**src/rtl/ma_store_buffer.sv**
```systemverilog
// MA-stage store buffer: aligns and coalesces stores per word, drains them in
// FIFO order to the data RAM write port, and forwards byte lanes to loads.
module ma_store_buffer #(
  parameter int  AWIDTH = 14,
  parameter int  DEPTH  = 4,
  localparam int CW     = $clog2(DEPTH) + 1
) (
  input  logic              clk,
  input  logic              rst_n,
  input  logic              cmd_st_ma,
  input  logic              cmd_ld_ma,
  input  logic [31:0]       adr_ma,
  input  logic [31:0]       st_data_ma,
  input  logic [2:0]        ldst_code_ma,
  input  logic              rst_pipe_ma,
  input  logic              ram_busy,
  output logic              stall_sb,
  output logic [AWIDTH-1:0] ram_wadr,
  output logic [31:0]       ram_wdata,
  output logic [3:0]        ram_wen,
  output logic              fwd_hit_wb,
  output logic [3:0]        fwd_mask_wb,
  output logic [31:0]       fwd_data_wb,
  output logic              sb_empty,
  output logic [CW-1:0]     sb_count
);

  localparam int PW = $clog2(DEPTH);

  logic [DEPTH-1:0]  r_vld;
  logic [AWIDTH-1:0] r_adr  [DEPTH];
  logic [31:0]       r_data [DEPTH];
  logic [3:0]        r_mask [DEPTH];
  logic [PW-1:0]     r_head;
  logic [PW-1:0]     r_tail;
  logic [CW-1:0]     r_count;
  logic [3:0]        r_fwd_mask;
  logic [31:0]       r_fwd_data;

  logic [AWIDTH-1:0] w_wadr;
  logic              w_io;
  logic              w_legal;
  logic              w_accept;
  logic              w_ld_ok;
  logic              w_drain;
  logic              w_full;
  logic              w_merge;
  logic              w_alloc;
  logic [PW-1:0]     w_merge_idx;
  logic [PW-1:0]     w_fidx;
  logic [31:0]       w_st_data;
  logic [3:0]        w_st_mask;
  logic [31:0]       w_fwd_data;
  logic [3:0]        w_fwd_mask;
  logic              w_unused;

  assign w_wadr   = adr_ma[AWIDTH+1:2];
  assign w_io     = (adr_ma[31:30] == 2'b11);
  assign w_legal  = (ldst_code_ma <= 3'b010);
  assign w_accept = cmd_st_ma & ~rst_pipe_ma & ~w_io & w_legal;
  assign w_ld_ok  = cmd_ld_ma & ~rst_pipe_ma & ~w_io;
  assign w_drain  = (r_count != '0) & ~ram_busy;
  assign w_full   = (r_count == CW'(DEPTH));
  // A full buffer still accepts when the head leaves at the same edge.
  assign w_alloc  = w_accept & ~w_merge & (~w_full | w_drain);
  assign stall_sb = w_accept & ~w_merge & w_full & ~w_drain;
  assign w_unused = &{1'b0, adr_ma[29:AWIDTH+2]};

  always_comb begin
    w_st_data = '0;
    w_st_mask = '0;
    case (ldst_code_ma)
      3'b000: begin
        w_st_data = {24'h0, st_data_ma[7:0]} << {adr_ma[1:0], 3'b000};
        w_st_mask = 4'b0001 << adr_ma[1:0];
      end
      3'b001: begin
        w_st_data = adr_ma[1] ? {st_data_ma[15:0], 16'h0} : {16'h0, st_data_ma[15:0]};
        w_st_mask = adr_ma[1] ? 4'b1100 : 4'b0011;
      end
      3'b010: begin
        w_st_data = st_data_ma;
        w_st_mask = 4'b1111;
      end
      default: ;
    endcase
  end

  // The head leaving this cycle is never a merge target, so a store to its
  // word opens a fresh entry instead of being lost with the drain.
  always_comb begin
    w_merge     = 1'b0;
    w_merge_idx = '0;
    for (int i = 0; i < DEPTH; i++) begin
      if (r_vld[i] && (r_adr[i] == w_wadr) && !(w_drain && (PW'(i) == r_head))) begin
        w_merge     = 1'b1;
        w_merge_idx = PW'(i);
      end
    end
  end

  // Walk oldest to newest so later entries overwrite earlier lanes.
  always_comb begin
    w_fwd_mask = '0;
    w_fwd_data = '0;
    w_fidx     = r_head;
    for (int k = 0; k < DEPTH; k++) begin
      w_fidx = r_head + PW'(k);
      if (w_ld_ok && r_vld[w_fidx] && (r_adr[w_fidx] == w_wadr)) begin
        for (int b = 0; b < 4; b++) begin
          if (r_mask[w_fidx][b]) begin
            w_fwd_mask[b]        = 1'b1;
            w_fwd_data[8*b +: 8] = r_data[w_fidx][8*b +: 8];
          end
        end
      end
    end
  end

  always_ff @(posedge clk) begin
    if (!rst_n) begin
      r_vld      <= '0;
      r_head     <= '0;
      r_tail     <= '0;
      r_count    <= '0;
      r_fwd_mask <= '0;
      r_fwd_data <= '0;
    end else begin
      if (w_drain) begin
        r_vld[r_head] <= 1'b0;
        r_head        <= r_head + PW'(1);
      end
      if (w_alloc) begin
        r_vld[r_tail] <= 1'b1;
        r_tail        <= r_tail + PW'(1);
      end
      r_count    <= r_count + CW'(w_alloc) - CW'(w_drain);
      r_fwd_mask <= w_fwd_mask;
      r_fwd_data <= w_fwd_data;
    end
  end

  always_ff @(posedge clk) begin
    if (w_accept && w_merge) begin
      for (int b = 0; b < 4; b++) begin
        if (w_st_mask[b]) r_data[w_merge_idx][8*b +: 8] <= w_st_data[8*b +: 8];
      end
      r_mask[w_merge_idx] <= r_mask[w_merge_idx] | w_st_mask;
    end
    if (w_alloc) begin
      r_adr[r_tail]  <= w_wadr;
      r_data[r_tail] <= w_st_data;
      r_mask[r_tail] <= w_st_mask;
    end
  end

  assign ram_wadr    = r_adr[r_head];
  assign ram_wdata   = r_data[r_head];
  assign ram_wen     = w_drain ? r_mask[r_head] : 4'b0000;
  assign fwd_hit_wb  = |r_fwd_mask;
  assign fwd_mask_wb = r_fwd_mask;
  assign fwd_data_wb = r_fwd_data;
  assign sb_count    = r_count;
  assign sb_empty    = (r_count == '0);

endmodule

```
**config.mk**
```make
export PLATFORM = ihp-sg13g2
export DESIGN_NAME = ma_store_buffer
export DESIGN_NICKNAME = d
export VERILOG_FILES = /design/src/rtl/ma_store_buffer.sv
export SDC_FILE = /design/constraint.sdc
export NUM_CORES = 1
export LEC_CHECK = 0
export ABC_CLOCK_PERIOD_IN_PS = 2000
export BUFFER_PORTS_ARGS = -buffer_cell sg13g2_buf_2
export CAP_MARGIN = 25
export CORE_MARGIN = 25
export CORE_UTILIZATION = 25
export CTS_CLUSTER_SIZE = 8
export DETAILED_ROUTE_END_ITERATION = 16
export PLACE_DENSITY_LB_ADDON = 0.25
export SYNTH_ARGS = -nofsm -noshare
export SYNTH_HDL_FRONTEND = slang
export SYNTH_SLANG_ARGS = --single-unit
```
**constraint.sdc**
```tcl
create_clock -name clk -period 2 [get_ports clk]
set_input_delay 0.1 -clock clk [delete_from_list [all_inputs] [get_ports clk]]
set_output_delay 0.1 -clock clk [all_outputs]
set_load 0.02 [all_outputs]
```
==> metrics.md, run 1 <==
| Metric | Value |
|---|---|
| Status | `finished with violations` |
| Failing checks | `negative setup slack` |
| Clock latency on the worst-skew pair | `280 ps` |
| Largest net degree at the start of global routing | `9` |
| Grt ovf | `0` |
| Final WS setup | `-216 ps` |
| CTS Root Cell | `buf_16` |
| Count of cell types in the netlist | `37` |
| R2r endpoint | `fwd_data_wb[11]` |
| Worst setup EP type | `flop` |
| Syn Std Cell Area | `33700 sq um` |
| Gr usage total | `6.77%` |
| Max Cap Violations | `0` |
| Final hold vios | `0` |
| Post-synth top flop | `dfrbpq_1` |
| Layout cell share with drive strength beyond 1 | `18.4%` |
| Post-Route Skew | `8.64 ps` |
| CTS Buf Count | `41` |
| Non-filler instance count after layout | `2446` |
| Crit. Startpoint | `r_head[0]` |
| Final wirelength | `92100 um` |
| Critical Path End | `fwd_data_wb[11]` |
| Placed cells | `2347` |
| WL Metal2 | `46400 um` |
| Hold-fix buffers, CTS | `0` |
| Routed WL per cell | `37.6 um` |
| Crit path max fanout | `8` |
| Worst R2R Path Depth | `14` |
| Worst-margin pin slew | `466 ps` |
| Critical path's slowest cell | `nand4_1` |
| Critical Path Max Stage Delay | `210 ps` |
| Leakage | `5990 nW` |
| Synth top area cells | `dfrbpq_1, mux4_1, mux2_1` |
| Hold_ws | `84.0 ps` |
| Die Span X | `417 um` |
| Power density cells | `353 nW/um^2` |
| Vias per cell | `6.23` |
| Design Power | `0.0145 W` |
| Mean post-synth cell area | `18.0 sq um` |
| Well Taps | `0` |
| Clk slew on worst S/H paths | `30 ps` |
| FP Rows | `96` |
| Final setup viols | `64` |
| Worst hold-check path type | `in -> reg` |
| Ports | `165` |
| Final design utilization | `30.9%` |
| Detailed-routed wire length on Metal4 | `2430 um` |
| Hold Crit Depth | `3` |
| Slew HR | `81.4%` |
| First-pass GRT wire length | `131000 um` |
| DIE HEIGHT | `417 um` |
| CP startpoint kind | `flop` |
| RSZ-0062 raised after global routing | `yes` |
| Yosys top cell area share | `36.2%` |
| R2r setup slk | `-220 ps` |
| CTS tree | `done` |
| Synth Instances | `1875` |
| Core box area | `133000 sq um` |
| Area Growth Syn to Fin | `21.9%` |
| Initial Util | `25.4%` |
| Part of the Yosys area used for sequential elements | `36.2%` |
| 1st-pass router iterations | `4` |
| DP HPWL | `73900 um` |
| Worst-path cell chain | `buf_8 -> buf_8 -> mux2_1 -> nand2_1 -> nand4_1 -> a221oi_1 -> buf_2 -> nand4_1 -> buf_4 -> buf_1 -> nor3_2 -> buf_8 -> mux2_1 -> o21ai_1` |
| Die area | `174000 sq um` |
| CTS Sinks | `249` |
| Routability cong. | `0.502` |
| Vias | `15228` |
| VDD IR max | `0.00584 V` |
| Fmax | `451 MHz` |
| Synth area leader | `dfrbpq_1` |
| WL Metal3 | `43200 um` |
| Initial antenna violation count | `0` |
| Critical path required time | `2140 ps` |
| Vias in the first global route | `15996` |
| Max Slew Vio Count | `0` |
| Reg-to-reg critical path startpoint | `r_head[0]` |
| Worst Path Arrival | `2360 ps` |
| H-Tree Depth | `3` |
| 1st-iter DRT viols | `819` |
| Pins over their fanout limit | `0` |
| Detail Route Antenna Nets | `0` |
| Yosys Warn Count | `1` |
| Clock buffer depth | `3` |
| Min cycle time layout | `2220 ps` |
| Final clock period utilization by the worst path | `111%` |
| Port bufs | `150` |
| N_diodes | `0` |
| Layout Nets | `2519` |
| DRC viols | `0` |
| WS Path Type | `reg -> reg` |
| FF+latch count, synth | `249` |
| CP most frequent cell | `buf_8` |
[critical path: cells and delay by family, from the launching register on]
family | cells | cell delay, ps
AO/OA/AOI/OAI | 2 | 250
buffers and inverters | 6 | 720
flip-flops | 1 | 200
multiplexers | 2 | 360
AND/OR/NAND/NOR | 4 | 540
[where the power goes]
part	internal [W]	total [W]	switching, W
Combinational	0.00133	0.00253	0.00120
Sequential	0.00708	0.00726	0.000178
Clock	0.00306	0.00471	0.00165
Total	0.0115	0.0145	0.00302
[cell type report]
cell class | instances | area [sq um]
Sequential cell | 249 | 12200
Fill cell | 8739 | 92000
Multi-Input combinational cell | 1262 | 18200
Tie cell | 249 | 1810
Clock buffer | 42 | 1910
Timing Repair Buffer | 591 | 6680
Clock inverter | 1 | 5.44
Inverter | 52 | 288
[layout by cell type, fill, tap and decap left out, types with 4 or more instances in the layout]
cell type  count
a22oi_1       26
nand2_2       20
nor2_1        49
and2_1        55
a21oi_2        7
mux4_1       128
nor3_2         7
buf_1        262
or2_1         10
nor2_2         7
nand3_1       48
tiehi        249
nor3_1        35
nand2_1      152
nor4_2        15
nand2b_1      16
and2_2         7
a21oi_1       70
dfrbpq_2       9
a21o_1        21
and4_1         8
nor2b_1        8
nand4_1       31
nor4_1         7
inv_1         50
buf_16        58
xnor2_1      112
o21ai_1      156
buf_2        220
mux2_1       224
and3_1         8
nand3b_1       4
buf_8         78
or3_1          7
a221oi_1      14
buf_4         15
dfrbpq_1     240
[cell families (layout without fill, tap and decap cells)]
| logic type | after synthesis | count (layout) | share of synthesized area, % |
|---|---|---|---|
| DFF | 249 | 249 | 36.2 |
| and+or+nand+nor | 502 | 502 | 13.3 |
| muxes | 352 | 352 | 26.5 |
| other | 1 | 249 | 0.0215 |
| xor gates and xnor gates | 114 | 114 | 4.90 |
| AOI/OAI and AO/OA | 294 | 294 | 8.51 |
| buffers and inverters | 363 | 686 | 10.6 |
[per-stage QoR]
stage	worst slack, ps	setup TNS (ps)	area [sq um]
final	-216	-4770	41100
after detailed placement	-277	-20020	37900
after floorplan	196	0	35500
after CTS	-195	-3950	40200
after global placement	-272	-22110	37900
after global routing	-369	-30980	41100
[worst min-delay path by stage]
stage	startpoint	to
6_report	st_data_ma[0]	r_data[0][0]
3_5_place_dp	r_data[1][0]	r_data[1][0]
4_1_cts	st_data_ma[0]	r_data[0][0]
2_1_floorplan	r_data[1][0]	r_data[1][0]
3_3_place_gp	r_data[1][0]	r_data[1][0]
5_1_grt	st_data_ma[0]	r_data[0][0]
[routing by layer]
layer   GRT usage, %  part of all wire (%)  vias up
Metal5             0                0.0065        -
Metal4        0.0964                   2.6        2
Metal3          11.6                    47      346
Metal2          15.7                    50     7090
Metal1             -                     -     7790
[sequential cells by signal (all words and copies together) (netlist names), named ones only]
name	flops
r_mask	16
fwd_data_wb	32
fwd_mask_wb	4
r_head	2
r_vld	4
r_adr	56
sb_count	3
r_data	128
r_tail	2
[Yosys cell counts (all sizes together) (42+ instances only)]
library cell	number
a21oi	77
nor2	56
buf	311
nand3	48
nand2	172
mux4	128
xnor2	112
o21ai	156
nor3	42
dfrbpq	249
inv	52
and2	62
mux2	224
[repair_timing]
action / CTS / global route
endpoints found under the setup margin: 227 / 250
gates resized for setup: 40 / 85
pin swaps: 41 / 56
setup buffers: 24 / 37
Power figures use the tool's default switching activity.
==> run 2: changes to the inputs <==
--- a/config.mk
+++ b/config.mk
@@ -9,7 +9,7 @@
 export BUFFER_PORTS_ARGS = -buffer_cell sg13g2_buf_2
 export CAP_MARGIN = 25
 export CORE_MARGIN = 25
-export CORE_UTILIZATION = 25
+export CORE_UTILIZATION = 60
 export CTS_CLUSTER_SIZE = 8
 export DETAILED_ROUTE_END_ITERATION = 16
 export PLACE_DENSITY_LB_ADDON = 0.25
==> run 2 against run 1 <==
  * The flow still finishes with violations (negative setup slack)
  * Clock skew grew 3.1 ps
  * Combinational power shrank 2%
  * Setup slack gained 130 ps
  * Register-to-register slack gained 130 ps
  * Critical path type unchanged
==> metrics.md, run 2 (synthesized netlist as in run 1, its figures left out) <==
| Metric | Value |
|---|---|
| Initial Util | `60.8% (+35 points)` |
| N_diodes | `0 (unchanged)` |
| Clk slew on worst S/H paths | `30 ps (about the same)` |
| Non-filler instance count after layout | `2382 (-2.6%)` |
| Min cycle time layout | `2080 ps (-131 ps)` |
| Detail Route Antenna Nets | `0 (unchanged)` |
| Ports | `165 (unchanged)` |
| Die area | `82400 sq um (-53%)` |
| Clock latency on the worst-skew pair | `300 ps (+20 ps)` |
| FILL cells | `2396 (-73%)` |
| Well Taps | `0 (unchanged)` |
| Internal power | `0.0111 W (-3.0%)` |
| Post-Route Skew | `11.8 ps (+3.13 ps)` |
| Power density cells | `350 nW/um^2 (-0.90%)` |
| CP bufs+invs | `5 (-1)` |
| DP HPWL | `61800 um (-16%)` |
| Final wirelength | `80400 um (-13%)` |
| DIE HEIGHT | `287 um (-31%)` |
| Routability cong. | `0.534 (+6.4%)` |
| Failing checks | `negative setup slack` |
| Placed cells | `2278 (-2.9%)` |
| H-Tree Depth | `3 (unchanged)` |
| DRC viols | `0 (unchanged)` |
| VDD IR max | `0.0125 V (+110%)` |
| Reg-to-reg critical path startpoint | `r_head[0]` |
| Worst hold-check path type | `in -> reg` |
| Hold_ws | `49.0 ps (-35.0 ps)` |
| Crit. Startpoint | `r_head[0]` |
| Core box area | `55500 sq um (-58%)` |
| Die Span X | `287 um (-31%)` |
| Worst R2R Path Depth | `13 (-1)` |
| Top delay family on crit path | `buffers and inverters` |
| Most common cell after layout, fill and taps aside | `tiehi` |
| Worst setup EP type | `flop` |
| Max Slew Vio Count | `0 (unchanged)` |
| Critical path's slowest cell | `dfrbpq_2` |
| Pins over their fanout limit | `0 (unchanged)` |
| Layout Nets | `2455 (-2.5%)` |
| Net Sw Frac | `20.5% (-0.38 points)` |
| Most frequent cells in the layout | `tiehi, dfrbpq_1, mux2_1` |
| Vias | `15795 (+3.7%)` |
| Initial antenna violation count | `1 (+1)` |
| First-pass GRT wire length | `116000 um (-11%)` |
| Critical Path End | `fwd_data_wb[8]` |
| WL Metal2 | `41900 um (-9.7%)` |
| CTS tree | `done` |
| WL Metal3 | `33300 um (-23%)` |
| Psw | `0.00286 W (-5.3%)` |
| Vias in the first global route | `15446 (-3.4%)` |
| Area Growth Syn to Fin | `18.6%` |
| Layout cell share with drive strength beyond 1 | `17.5% (-0.89 points)` |
| Crit path max fanout | `8 (unchanged)` |
| 1st-iter DRT viols | `1125 (+37%)` |
| Hold-fix buffers, CTS | `0 (unchanged)` |
| CTS Buf Count | `41 (unchanged)` |
| Port bufs | `150 (unchanged)` |
| 1st-pass router iterations | `5 (+1)` |
| Power share of the clock group | `30.4% (-2.1 points)` |
| Max Cap Violations | `0 (unchanged)` |
| Worst Path Arrival | `2250 ps (-110 ps)` |
| Final WS setup | `-84.4 ps (+131 ps)` |
| Sequential Power Share | `51.9% (+1.8 points)` |
| WS Path Type | `reg -> reg` |
| CTS Root Cell | `buf_8` |
| R2r endpoint | `fwd_data_wb[8]` |
| Leakage | `1260 nW (-79%)` |
| Critical Path Max Stage Delay | `200 ps (about the same)` |
| Largest net degree at the start of global routing | `9 (unchanged)` |
| Final design utilization | `72.2% (+41 points)` |
| Grt ovf | `0 (unchanged)` |
| Slew HR | `80.7% (-0.77 points)` |
| Detailed-routed wire length on Metal4 | `5220 um (+120%)` |
| Instance count on the critical path | `13 (-1)` |
| CP startpoint kind | `flop` |
| FP Rows | `62 (-35%)` |
| CTS Sinks | `249 (unchanged)` |
| Final setup viols | `16 (-75%)` |
| RSZ-0062 raised after global routing | `yes` |
| Status | `finished with violations` |
| Final hold vios | `0 (unchanged)` |
| Worst-margin pin slew | `485 ps (+19.3 ps)` |
| Final clock period utilization by the worst path | `104% (-6.6 points)` |
| R2r setup slk | `-80 ps (+130 ps)` |
| Critical path required time | `2160 ps (+20 ps)` |
| Routed WL per cell | `33.8 um (-10%)` |
| Gr usage total | `12.2% (+5.5 points)` |
| Logic pwr share | `17.7% (+0.3 points)` |
| Vias per cell | `6.63 (+6.5%)` |
| Top reg by flops | `r_data` |
| Largest register FFs | `128 (unchanged)` |
| Clock buffer depth | `3 (unchanged)` |
| Fmax | `480 MHz (+6.3%)` |
| Worst-path cell chain | `buf_8 -> buf_16 -> mux2_1 -> xnor2_1 -> nand4_1 -> a221oi_1 -> buf_2 -> nand4_1 -> buf_4 -> nor3_2 -> buf_8 -> mux2_1 -> o21ai_1` |
-- run 2: routing by layer --
layer   track usage [%]  up-vias  part of all wire [%]
Metal5                0        -                 0.012
Metal3             18.4      700                    41
Metal4            0.950        4                   6.5
Metal2             31.1     7421                    52
Metal1                -     7670                     -
-- run 2: worst min path at each step --
stage	from	to	slack, ps	cells past startpoint
after floorplan	r_data[1][0]	r_data[1][0]	280	2
after global placement	r_data[1][0]	r_data[1][0]	300	2
after detailed placement	r_data[1][3]	r_data[1][3]	310	2
after CTS	st_data_ma[6]	r_data[0][6]	10	3
after global routing	st_data_ma[6]	r_data[0][6]	30	3
final	st_data_ma[6]	r_data[0][6]	50	3
-- run 2: what timing repair did --
| action | 4_1_cts | 5_1_grt |
|---|---|---|
| resized for setup | 26 | 110 |
| endpoints found under the setup margin | 116 | 238 |
| pin swaps | 16 | 53 |
| setup buffers | 13 | 56 |
-- run 2: tightest hold or removal path, cell delays in order --
cell and delay (ps):
buf_2 100, nand3_1 50, o21ai_1 50
-- run 2: power by group through the flow --
stage	combinational, W	clock, W	sequential, W
floorplan	0.00188	0	0.00718
detailed placement	0.00232	0	0.00731
global route	0.00263	0.00443	0.00728
finish	0.00248	0.00425	0.00727
CTS	0.00235	0.00425	0.00725
global placement	0.00229	0	0.00729
-- run 2: area by class of cell --
class	instances	area (sq um)	share of cell area, %
Tie cell	249	1810	4.52
Clock inverter	1	5.44	0.0136
Sequential cell	249	12200	30.5
Multi-Input combinational cell	1262	18100	45.3
Inverter	52	287	0.716
Timing Repair Buffer	527	5870	14.7
Clock buffer	42	1710	4.27
-- run 2: stage by stage --
step | area [sq um] | setup WS, ps | setup TNS (ps) | power (W)
2_1_floorplan | 35500 | 196 | 0 | 0.00905
3_3_place_gp | 37100 | -73.7 | -382 | 0.00958
3_5_place_dp | 37100 | -146 | -4330 | 0.00963
4_1_cts | 38900 | -21.4 | -57.8 | 0.0139
5_1_grt | 40000 | -192 | -13020 | 0.0143
6_report | 40000 | -84.4 | -785 | 0.0140
